## src/rtl/arm_defs_pkg.sv

```systemverilog
// Shared ARM definitions: ALU command codes, opcode/mode/condition encodings, flag indices,
// and the EX-stage control bundle.
package arm_defs_pkg;

    // EXE_CMD codes consumed by the ALU
    localparam logic [3:0] EXE_NOP = 4'b0000;
    localparam logic [3:0] EXE_MOV = 4'b0001;
    localparam logic [3:0] EXE_ADD = 4'b0010;
    localparam logic [3:0] EXE_ADC = 4'b0011;
    localparam logic [3:0] EXE_SUB = 4'b0100;
    localparam logic [3:0] EXE_SBC = 4'b0101;
    localparam logic [3:0] EXE_AND = 4'b0110;
    localparam logic [3:0] EXE_ORR = 4'b0111;
    localparam logic [3:0] EXE_EOR = 4'b1000;
    localparam logic [3:0] EXE_MVN = 4'b1001;

    // Data-processing opcodes, instr[24:21]
    localparam logic [3:0] OP_AND = 4'b0000;
    localparam logic [3:0] OP_EOR = 4'b0001;
    localparam logic [3:0] OP_SUB = 4'b0010;
    localparam logic [3:0] OP_ADD = 4'b0100;
    localparam logic [3:0] OP_ADC = 4'b0101;
    localparam logic [3:0] OP_SBC = 4'b0110;
    localparam logic [3:0] OP_TST = 4'b1000;
    localparam logic [3:0] OP_CMP = 4'b1010;
    localparam logic [3:0] OP_ORR = 4'b1100;
    localparam logic [3:0] OP_MOV = 4'b1101;
    localparam logic [3:0] OP_MVN = 4'b1111;

    // Instruction class, instr[27:26]
    localparam logic [1:0] MODE_DP  = 2'b00;
    localparam logic [1:0] MODE_MEM = 2'b01;
    localparam logic [1:0] MODE_BR  = 2'b10;

    // Condition codes, instr[31:28]
    localparam logic [3:0] COND_EQ = 4'b0000;
    localparam logic [3:0] COND_NE = 4'b0001;
    localparam logic [3:0] COND_CS = 4'b0010;
    localparam logic [3:0] COND_CC = 4'b0011;
    localparam logic [3:0] COND_MI = 4'b0100;
    localparam logic [3:0] COND_PL = 4'b0101;
    localparam logic [3:0] COND_VS = 4'b0110;
    localparam logic [3:0] COND_VC = 4'b0111;
    localparam logic [3:0] COND_HI = 4'b1000;
    localparam logic [3:0] COND_LS = 4'b1001;
    localparam logic [3:0] COND_GE = 4'b1010;
    localparam logic [3:0] COND_LT = 4'b1011;
    localparam logic [3:0] COND_GT = 4'b1100;
    localparam logic [3:0] COND_LE = 4'b1101;
    localparam logic [3:0] COND_AL = 4'b1110;
    localparam logic [3:0] COND_NV = 4'b1111;

    // Bit positions inside {N,Z,C,V}
    localparam int unsigned FLAG_N = 3;
    localparam int unsigned FLAG_Z = 2;
    localparam int unsigned FLAG_C = 1;
    localparam int unsigned FLAG_V = 0;

    typedef struct packed {
        logic [3:0] cmd;
        logic       valid;
        logic       wb;
        logic       mem_r;
        logic       mem_w;
        logic       b;
        logic       s;
        logic       imm;
    } ex_ctrl_t;

    localparam ex_ctrl_t EX_BUBBLE = '0;

endpackage

```

## src/rtl/cond_check.sv

```systemverilog
// Combinational ARM condition-field evaluator against {N,Z,C,V}.
module cond_check
    import arm_defs_pkg::*;
(
    input  logic [3:0] cond,
    input  logic [3:0] flags,
    output logic       pass
);

    logic n, z, c, v;

    assign n = flags[FLAG_N];
    assign z = flags[FLAG_Z];
    assign c = flags[FLAG_C];
    assign v = flags[FLAG_V];

    // Map each condition code to its flag predicate
    always_comb begin
        pass = 1'b0;
        unique case (cond)
            COND_EQ: pass = z;
            COND_NE: pass = !z;
            COND_CS: pass = c;
            COND_CC: pass = !c;
            COND_MI: pass = n;
            COND_PL: pass = !n;
            COND_VS: pass = v;
            COND_VC: pass = !v;
            COND_HI: pass = c && !z;
            COND_LS: pass = !c || z;
            COND_GE: pass = (n == v);
            COND_LT: pass = (n != v);
            COND_GT: pass = !z && (n == v);
            COND_LE: pass = z || (n != v);
            COND_AL: pass = 1'b1;
            COND_NV: pass = 1'b0;
        endcase
    end

endmodule

```

## src/rtl/ex_ctrl_stage.sv

```systemverilog
// ID->EX control stage: decodes the instruction into the ALU command bundle, applies the
// condition field (with flag bypass from the ALU) and owns the CPSR NZCV register.
module ex_ctrl_stage
    import arm_defs_pkg::*;
#(
    parameter logic [3:0] RESET_STATUS = 4'b0000
) (
    input  logic        clk,
    input  logic        rst,
    input  logic        freeze,
    input  logic        flush,
    input  logic        instr_valid,
    input  logic [31:0] instr_in,
    input  logic [3:0]  alu_status_in,
    output logic [3:0]  exe_cmd_out,
    output logic        valid_out,
    output logic        wb_en_out,
    output logic        mem_r_en_out,
    output logic        mem_w_en_out,
    output logic        b_out,
    output logic        s_out,
    output logic        imm_out,
    output logic        carry_out,
    output logic [3:0]  status_out
);

    ex_ctrl_t   ex_q, ex_d, dec;
    logic [3:0] cpsr_q, cpsr_d;
    logic [3:0] eff_flags;
    logic       cond_pass;
    logic [1:0] mode;
    logic [3:0] opcode;
    logic       unused_instr;

    assign mode         = instr_in[27:26];
    assign opcode       = instr_in[24:21];
    assign unused_instr = ^instr_in[19:0];

    // Flags from an S instruction still in EX are not in the CPSR yet; forward them
    assign eff_flags = (ex_q.valid && ex_q.s) ? alu_status_in : cpsr_q;

    cond_check u_cond_check (
        .cond  (instr_in[31:28]),
        .flags (eff_flags),
        .pass  (cond_pass)
    );

    // Decode the ID-stage instruction into a control bundle
    always_comb begin
        dec       = EX_BUBBLE;
        dec.valid = 1'b1;
        dec.imm   = instr_in[25];
        unique case (mode)
            MODE_DP: begin
                dec.s = instr_in[20];
                case (opcode)
                    OP_MOV: begin dec.cmd = EXE_MOV; dec.wb = 1'b1; end
                    OP_MVN: begin dec.cmd = EXE_MVN; dec.wb = 1'b1; end
                    OP_ADD: begin dec.cmd = EXE_ADD; dec.wb = 1'b1; end
                    OP_ADC: begin dec.cmd = EXE_ADC; dec.wb = 1'b1; end
                    OP_SUB: begin dec.cmd = EXE_SUB; dec.wb = 1'b1; end
                    OP_SBC: begin dec.cmd = EXE_SBC; dec.wb = 1'b1; end
                    OP_AND: begin dec.cmd = EXE_AND; dec.wb = 1'b1; end
                    OP_ORR: begin dec.cmd = EXE_ORR; dec.wb = 1'b1; end
                    OP_EOR: begin dec.cmd = EXE_EOR; dec.wb = 1'b1; end
                    // Compare/test only exist to set flags
                    OP_CMP: begin dec.cmd = EXE_SUB; dec.s = 1'b1; end
                    OP_TST: begin dec.cmd = EXE_AND; dec.s = 1'b1; end
                    default: dec.cmd = EXE_NOP;
                endcase
            end
            MODE_MEM: begin
                dec.cmd = EXE_ADD;
                if (instr_in[20]) begin
                    dec.mem_r = 1'b1;
                    dec.wb    = 1'b1;
                end else begin
                    dec.mem_w = 1'b1;
                end
            end
            MODE_BR: dec.b = 1'b1;
            default: dec.cmd = EXE_NOP;
        endcase
    end

    // Next-state for the EX register and CPSR
    always_comb begin
        if (flush) begin
            ex_d = EX_BUBBLE;
        end else if (freeze) begin
            ex_d = ex_q;
        end else if (instr_valid && cond_pass) begin
            ex_d = dec;
        end else begin
            ex_d = EX_BUBBLE;
        end
        // The EX instruction retires even when flushed behind it, so flush does not gate this
        cpsr_d = (!freeze && ex_q.valid && ex_q.s) ? alu_status_in : cpsr_q;
    end

    // EX pipeline register and CPSR with synchronous reset
    always_ff @(posedge clk) begin
        if (rst) begin
            ex_q   <= EX_BUBBLE;
            cpsr_q <= RESET_STATUS;
        end else begin
            ex_q   <= ex_d;
            cpsr_q <= cpsr_d;
        end
    end

    assign exe_cmd_out  = ex_q.cmd;
    assign valid_out    = ex_q.valid;
    assign wb_en_out    = ex_q.wb;
    assign mem_r_en_out = ex_q.mem_r;
    assign mem_w_en_out = ex_q.mem_w;
    assign b_out        = ex_q.b;
    assign s_out        = ex_q.s;
    assign imm_out      = ex_q.imm;
    assign carry_out    = cpsr_q[FLAG_C];
    assign status_out   = cpsr_q;

endmodule

```

## config.mk

```make
export PLATFORM = asap7
export DESIGN_NAME = ex_ctrl_stage
export DESIGN_NICKNAME = d
export VERILOG_FILES = /design/src/rtl/arm_defs_pkg.sv /design/src/rtl/cond_check.sv /design/src/rtl/ex_ctrl_stage.sv
export SDC_FILE = /design/constraint.sdc
export NUM_CORES = 1
export LEC_CHECK = 0
export BUFFER_PORTS_ARGS = -buffer_cell BUFx2_ASAP7_75t_R
export CAP_MARGIN = 40
export CORE_MARGIN = 1.2
export CORE_UTILIZATION = 25
export CORNER = TC
export CTS_CLUSTER_DIAMETER = 20
export DETAILED_ROUTE_END_ITERATION = 8
export PLACE_DENSITY = 0.54
export SYNTH_ARGS = -nofsm -noshare
export SYNTH_HDL_FRONTEND = slang
export SYNTH_SLANG_ARGS = --single-unit
export TNS_END_PERCENT = 10
```

## constraint.sdc

```tcl
# times in ps, capacitances in fF
create_clock -name clk -period 710 [get_ports clk]
set_clock_uncertainty 20 [all_clocks]
set_input_delay 142 -clock clk [delete_from_list [all_inputs] [get_ports clk]]
set_output_delay 142 -clock clk [all_outputs]
set_load 1 [all_outputs]
```

==> flow_summary.toml, run 1 <==
[cts]
cts_tree = "built"
clock_sinks = 15
cts_hold_buf = 0
clkLatencyLatePin_ps = 42
numCtsBuffers = 3
ctsHtreeMaxLevel = 1
clk_pin_slew_ps = 32
root_buffer = "BUFx2"
clockBufferDepth = 2
cts_setup_buffers = 0
ctsResizeCount = 0

[global_routing]
grt_start_max_net_pins = 16
top_usage_layer = "M2"
grt_use_m4_pct = 1.35
first_global_vias = 1223
grt_util_m2_pct = 9.37
grt_overflow = 0
track_usage_pct = 3.97
m3_usage_pct = 6.58
grt_pass1_wl_um = 558

[place]
place_congestion = 0.499
dpl_cell_area_um2 = 19.8
portBuffers = 36
post-dp-hpwl_um = 282

[worst_setup_path]
critPathArrivalTime_ps = 361
start_kind = "input port"
required_ps = 720
critPathCaptureType = "register"
path_class = "in -> reg"
cp_max_fo = 11

[drt]
first_pass_iters = 3
routed_wl_um = 349
ant_nets = 0
via_per_inst = 5.51
drc = 0
vias = 1283
wl_per_cell_um = 1.50
drt_iter0_drc = 41

[floorplanning]
core_area_um2 = 63.0
num_rows = 29
chipHeight_um = 10.5
ios = 57
fp.dieW_um = 10.5
dieArea_um2 = 110
start_util_pct = 26.0

[yosys]
syn-num-nets = 185
synth_top_area_share_pct = 26.7
avgSynthCellArea_um2 = 0.114
ys_types = 27
yosysSeqAreaShare_pct = 26.7
synth.cell_area_um2 = 16.4
synth_warnings = 1
synth_top_cell_by_area = "DFFHQNx1"
syn_inst = 144
ys_seq_elements = 15
ys_top_cells_by_area = "DFFHQNx1 (27%), AND3x1 (8.0%), INVx1 (7.7%)"

[finish]
antenna_cells = 0
drive_above_1_share_pct = 38.9
layout.nets = 217
syn2layout_area_growth_pct = 23.5
final_cell_area_um2 = 20.3
fill_cells = 335

[sta]
max_freq_mhz = 2840
setup_viol = 0
tns_ps = 0
period_minus_slack_ps = 352
hold_slack_ps = 43.7
rsz0062_at_grt = "false"
drv_slew = 0
worst_pin_slew_ps = 93.6
hold_violations = 0
timing.final.crit_share_pct = 49.6
slew-limit-headroom_pct = 70.8

[power]
cellPowerDensity_nw_per_um2 = 2710
leakagePower_nw = 17.5
ir_drop_uv = 616

[job]
cap_violations = 0

[run_status]
status = "finished, final reports clean"

[worst_hold_path]
worstHoldPathType = "reg -> reg"
-- cell usage after synthesis --
library cell and n:
INVx1 29, AND3x1 15, DFFHQNx1 15, AO21x1 11, NAND2x1 8, OA211x2 8, OR3x1 8, AND4x1 5
BUFx2 5, AND2x2 4, AO22x2 4, NOR2x1 4, OAI21x1 4, AO211x2 3, AO32x1 3, BUFx6f 3
XNOR2x2 3, AND5x1 2, OA21x2 2, AOI21x1 1, BUFx3 1, NOR2x2 1, NOR3x1 1, OA31x2 1
OAI22x1 1, OR2x2 1, XOR2x2 1
-- cells in the final DEF (no fill, tap or decap) --
master	count
AND2x2	4
AND3x1	15
AND4x1	5
AND5x1	2
AO211x2	3
AO21x1	11
AO22x2	4
AO32x1	3
AOI21x1	1
BUFx10	1
BUFx2	39
DFFHQNx1	15
INVx1	29
NAND2x1	8
NOR2x1	4
NOR2x2	1
NOR3x1	1
OA211x2	8
OA21x2	2
OA31x2	1
OAI21x1	4
OAI22x1	1
OR2x2	1
OR3x1	8
XNOR2x2	3
XOR2x2	1
-- cell type report --
cell class,count,area (µm²),area share (%)
Clock buffer,4,0.423,2.09
Tap cell,58,1.69,8.35
Timing Repair Buffer,36,2.62,13.0
Inverter,29,1.27,6.26
Sequential cell,15,4.37,21.6
Multi-Input combinational cell,91,9.87,48.7
-- per-stage QoR --
stage | total power, W | setup slack [ps] | cells | util (%)
finish | 0.0000548 | 358 | 233 | 32.1
global route | 0.0000567 | 355 | 233 | 32.1
CTS | 0.0000551 | 358 | 233 | 32.1
detailed placement | 0.0000372 | 308 | 229 | 31.5
global placement | 0.0000373 | 308 | 229 | 31.5
floorplan | 0.0000343 | 343 | 144 | -
-- sequential cells by signal, summed over array words and instances (netlist names) --
name          count
b_out             1
exe_cmd_out       4
imm_out           1
mem_r_en_out      1
mem_w_en_out      1
s_out             1
status_out        4
valid_out         1
wb_en_out         1
-- critical path, stage by stage --
cell	delay, ps
BUFx2	18
XNOR2x2	36
NAND2x1	17
AND3x1	36
OA31x2	33
AO211x2	43
AO32x1	35
-- logic make-up after synthesis --
family / synth area share, %
AO/OA/AOI/OAI: 28.5
buffers and inverters: 13.2
AND/OR/NAND/NOR: 27.7
XOR/XNOR: 3.91
flip-flops: 26.7
-- per-layer routing --
layer | wire length [µm] | vias to the layer above
M3 | 148 | 60
M5 | 23 | 0
M2 | 156 | 644
M4 | 21 | 23
M1 | - | 556
M7 | 0 | -
M6 | 0 | 0
-- power breakdown --
group	switching, W	internal, W
clock	0.00000855	0.0000102
combinational	0.00000599	0.00000479
sequential	0.000000199	0.0000251
total	0.0000147	0.0000401
-- path summary, 6_finish.rpt --
path | start | end | slack, ps | depth (start not counted)
max reg2reg | s_out | valid_out | 382 | 6
min reg2reg | exe_cmd_out[3] | exe_cmd_out[3] | 44 | 2
min | exe_cmd_out[3] | exe_cmd_out[3] | 44 | 2
max | alu_status_in[3] | valid_out | 358 | 7
(Power assumes the default switching activity.)
==> run 2: changes to the inputs <==
--- a/config.mk
+++ b/config.mk
@@ -12,7 +12,7 @@
 export CORNER = TC
 export CTS_CLUSTER_DIAMETER = 20
 export DETAILED_ROUTE_END_ITERATION = 8
-export PLACE_DENSITY = 0.54
+export PLACE_DENSITY = 0.55
 export SYNTH_ARGS = -nofsm -noshare
 export SYNTH_HDL_FRONTEND = slang
 export SYNTH_SLANG_ARGS = --single-unit
==> constraint.sdc (replaced) <==
# times in ps, capacitances in fF
create_clock -name clk -period 320 [get_ports clk]
set_clock_uncertainty 20 [all_clocks]
set_input_delay 64 -clock clk [delete_from_list [all_inputs] [get_ports clk]]
set_output_delay 64 -clock clk [all_outputs]
set_load 1 [all_outputs]
==> flow_summary.toml, run 2 (synthesis gave the netlist of run 1 again) <==
[power]
seq_power_share_pct = 45.4
leakagePower_nw = 19.5
swShare_pct = 26.8
clock_power_share_pct = 33.8
pwr-share-comb_pct = 20.8
switching_power_w = 0.0000329
cellPowerDensity_nw_per_um2 = 5800
intPower_w = 0.0000899
ir_drop_uv = 1570

[worst_setup_path]
critPathArrivalTime_ps = 318
start_kind = "register"
required_ps = 343
path_class = "reg -> reg"
critPathCapture = "s_out"
cp_max_fo = 9
r2r_end = "s_out"
reg2reg_depth = 7
critPathCaptureType = "register"
crit_start = "valid_out"
r2r-start = "valid_out"
reg2reg_slack_ps = 25

[global_routing]
grt_pass1_wl_um = 580
track_usage_pct = 3.97
grt_start_max_net_pins = 15
grt_overflow = 0
first_global_vias = 1297

[cts]
clkLatencyLatePin_ps = 43
clock_sinks = 15
cts_tree = "built"
clk_pin_slew_ps = 31
ctsHtreeMaxLevel = 1
clockBufferDepth = 2
ctsResizeCount = 0
numCtsBuffers = 3
cts_setup_buffers = 0
cts_hold_buf = 0
root_buffer = "BUFx2"

[job]
cap_violations = 0

[run_status]
status = "finished, final reports clean"

[floorplanning]
ios = 57
dieArea_um2 = 110
fp.dieW_um = 10.5
num_rows = 29
start_util_pct = 26.0
core_area_um2 = 63.0
chipHeight_um = 10.5

[sta]
slew-limit-headroom_pct = 79.3
drv_slew = 0
period_minus_slack_ps = 295
hold_violations = 0
worst_pin_slew_ps = 66.3
tns_ps = 0
setup_viol = 0
rsz0062_at_grt = "false"
hold_slack_ps = 27.4
max_freq_mhz = 3390
timing.final.crit_share_pct = 92.3

[finish]
syn2layout_area_growth_pct = 29.0
fill_cells = 342
antenna_cells = 0
final_common_cell = "BUFx2"
layout.nets = 226
drive_above_1_share_pct = 41.8
fin_cells = 242
final_cell_mix = "BUFx2 (39), INVx1 (29), AND3x1 (15), DFFHQNx1 (15), AO21x1 (11)"
final_cell_area_um2 = 21.2

[drt]
routed.top_layer = "M5"
dr_wl_m3_um = 162
routedLengthm2_um = 144
drt_iter0_drc = 34
ant_nets = 0
wl_m4_um = 20
vias = 1396
drc = 0
via_per_inst = 5.77
first_pass_iters = 2
routed_wl_um = 354
wl_per_cell_um = 1.46

[worst_hold_path]
worstHoldPathType = "in -> reg"
min_from = "instr_in[25]"

[place]
dpl.cell_count = 238
portBuffers = 36
post-dp-hpwl_um = 289
place_congestion = 0.489
dpl_cell_area_um2 = 20.7
==> run 2: stage by stage <==
stage / utilization [%] / setup slack, ps / total power (W)
2_1_floorplan: - / 22.2 / 0.0000760
3_3_place_gp: 32.9 / 2.80 / 0.0000839
3_5_place_dp: 32.9 / 2.02 / 0.0000838
4_1_cts: 33.6 / 22.6 / 0.000123
5_1_grt: 33.6 / 9.74 / 0.000126
6_report: 33.6 / 24.7 / 0.000123
==> run 2: power by group through the flow <==
stage | logic (W) | registers, W | clock network (W)
2_1_floorplan | 0.0000178 | 0.0000582 | 0
3_3_place_gp | 0.0000257 | 0.0000582 | 0
3_5_place_dp | 0.0000256 | 0.0000582 | 0
4_1_cts | 0.0000257 | 0.0000557 | 0.0000419
5_1_grt | 0.0000270 | 0.0000557 | 0.0000436
6_report | 0.0000255 | 0.0000557 | 0.0000415
==> run 2: final cells by class <==
class | instances | area [µm²] | area share, %
Clock buffer | 4 | 0.423 | 2.00
Multi-Input combinational cell | 91 | 9.87 | 46.7
Tap cell | 58 | 1.69 | 7.99
Sequential cell | 15 | 4.37 | 20.7
Inverter | 29 | 1.27 | 6.00
Timing Repair Buffer | 45 | 3.53 | 16.7
==> run 2: per-layer routing <==
layer  GRT usage [%]  vias up
M1                 -      574
M2              8.69      730
M3              7.27       65
M4              1.32       27
M5              2.20        0
M6                 0        0
M7                 0        -
==> run 2: worst max-delay path, stage by stage, from the launching register on <==
cell,delay [ps]
DFFHQNx1,56
BUFx6f,26
OR3x1,33
OAI21x1,14
AND3x1,33
NOR3x1,33
OA211x2,52
AO22x2,26
==> run 2: worst min path at each step <==
| stage | to | depth (start not counted) |
|---|---|---|
| final | imm_out | 3 |
| after global placement | exe_cmd_out[3] | 2 |
| after global routing | imm_out | 3 |
| after floorplan | exe_cmd_out[3] | 2 |
| after CTS | imm_out | 3 |
| after detailed placement | exe_cmd_out[3] | 2 |
==> run 3: changes to the inputs <==
--- a/config.mk
+++ b/config.mk
@@ -7,12 +7,14 @@
 export LEC_CHECK = 0
 export BUFFER_PORTS_ARGS = -buffer_cell BUFx2_ASAP7_75t_R
 export CAP_MARGIN = 40
+export CELL_PAD_IN_SITES_DETAIL_PLACEMENT = 0
+export CELL_PAD_IN_SITES_GLOBAL_PLACEMENT = 1
 export CORE_MARGIN = 1.2
 export CORE_UTILIZATION = 25
 export CORNER = TC
 export CTS_CLUSTER_DIAMETER = 20
 export DETAILED_ROUTE_END_ITERATION = 8
-export PLACE_DENSITY = 0.55
+export PLACE_DENSITY = 0.69
 export SYNTH_ARGS = -nofsm -noshare
 export SYNTH_HDL_FRONTEND = slang
 export SYNTH_SLANG_ARGS = --single-unit
==> flow_summary.toml, run 3 (synthesis gave the netlist of run 1 again) <==
[drt]
via_per_inst = 5.79
drt_iter0_drc = 34
vias = 1400
drc = 0
routed_wl_um = 357
routedLengthm2_um = 145
ant_nets = 0
wl_per_cell_um = 1.48
dr_wl_m3_um = 162
first_pass_iters = 2
wl_m4_um = 26

[run_status]
status = "finished, final reports clean"

[finish]
final_common_cell = "BUFx2"
seqCellArea_um2 = 4.37
multiInputGateArea_um2 = 9.87
drive_above_1_share_pct = 41.8
syn2layout_area_growth_pct = 28.2
fill_cells = 332
final_cell_mix = "BUFx2 (40), INVx1 (29), AND3x1 (15), DFFHQNx1 (15), AO21x1 (11)"
layout.nets = 226
antenna_cells = 0
final_cell_area_um2 = 21.0

[floorplanning]
dieArea_um2 = 110
core_area_um2 = 63.0
fp.dieW_um = 10.5
chipHeight_um = 10.5
ios = 57
start_util_pct = 26.0
num_rows = 29

[cts]
ctsHtreeMaxLevel = 1
clockBufferDepth = 2
cts_tree = "built"
cts_setup_buffers = 0
cts_hold_buf = 0
clk_pin_slew_ps = 26
numCtsBuffers = 3
clkLatencyLatePin_ps = 43
clock_sinks = 15
ctsResizeCount = 0
root_buffer = "BUFx2"

[power]
p_total_w = 0.000111
switching_power_w = 0.0000311
pwr-share-comb_pct = 23.1
clock_power_share_pct = 26.8
intPower_w = 0.0000802
swShare_pct = 28.0
seq_power_share_pct = 50.1
ir_drop_uv = 1280
leakagePower_nw = 19.2
cellPowerDensity_nw_per_um2 = 5300

[worst_setup_path]
slowest_delay_ps = 56
slowest_stage = "DFFHQNx1"
critPathArrivalTime_ps = 308
path_class = "reg -> reg"
crit_chain = "BUFx6f > NOR2x2 > OR2x2 > AND3x1 > OA31x2 > AO211x2 > AO32x1"
cp_max_fo = 11
start_kind = "register"
critPathCaptureType = "register"
required_ps = 332

[worst_hold_path]
worstHoldPathType = "in -> reg"

[global_routing]
track_usage_pct = 4.03
first_global_vias = 1296
grt_overflow = 0
grt_pass1_wl_um = 571
grt_start_max_net_pins = 12

[sta]
tns_ps = 0
timing.final.crit_share_pct = 92.6
max_freq_mhz = 3370
rsz0062_at_grt = "false"
drv_slew = 0
hold_violations = 0
worst_pin_slew_ps = 67.6
period_minus_slack_ps = 296
slew-limit-headroom_pct = 78.9
setup_viol = 0

[place]
portBuffers = 36
place_congestion = 0.491
post-dp-hpwl_um = 291
dpl_cell_area_um2 = 20.7

[job]
cap_violations = 0
==> run 3: worst max-delay path, delay by kind of cell (launching register included) <==
family	cells	cell delay (ps)
buffers and inverters	1	26
AO/OA/AOI/OAI	3	106
flip-flops	1	56
AND/OR/NAND/NOR	3	74
==> run 3: cell type report <==
| type | instances | area share (%) |
|---|---|---|
| clock buffers | 4 | 1.39 |
| inverters | 29 | 6.03 |
| well taps | 58 | 8.04 |
| repair buffers | 45 | 16.8 |
| flip-flops and latches | 15 | 20.8 |
| multi-input cells | 91 | 46.9 |
==> run 3: power groups by stage <==
stage               combinational [W]  sequential (W)  clock (W)
floorplan                   0.0000178       0.0000582          0
global placement            0.0000259       0.0000582          0
detailed placement          0.0000259       0.0000582          0
CTS                         0.0000259       0.0000558  0.0000304
global route                0.0000273       0.0000557  0.0000325
finish                      0.0000258       0.0000558  0.0000298
==> run 3: metrics by stage <==
step | hold WS [ps] | utilization, % | instances | setup WS, ps
floorplan | 45.9 | - | 144 | 22.2
global placement | 43.9 | 32.9 | 238 | 4.24
detailed placement | 44.5 | 32.9 | 238 | 2.71
CTS | 29.4 | 33.4 | 242 | 23.3
global route | 28.4 | 33.4 | 242 | 11.2
finish | 30.7 | 33.4 | 242 | 23.7
==> run 3: metal layers <==
layer  track usage [%]  part of all wire (%)  vias up
M7                   0                     0        -
M6                   0                     0        0
M5                2.43                   6.2        0
M4                1.46                   7.3       29
M3                7.30                    45       73
M2                8.62                    41      724
M1                   -                     -      574
==> run 3: path summary, 6_finish.rpt <==
check	startpoint	to	slack, ps	depth (start not counted)
min	instr_in[25]	imm_out	31	3
min reg2reg	exe_cmd_out[3]	exe_cmd_out[3]	43	2
max	s_out	exe_cmd_out[3]	24	7
max reg2reg	s_out	exe_cmd_out[3]	24	7
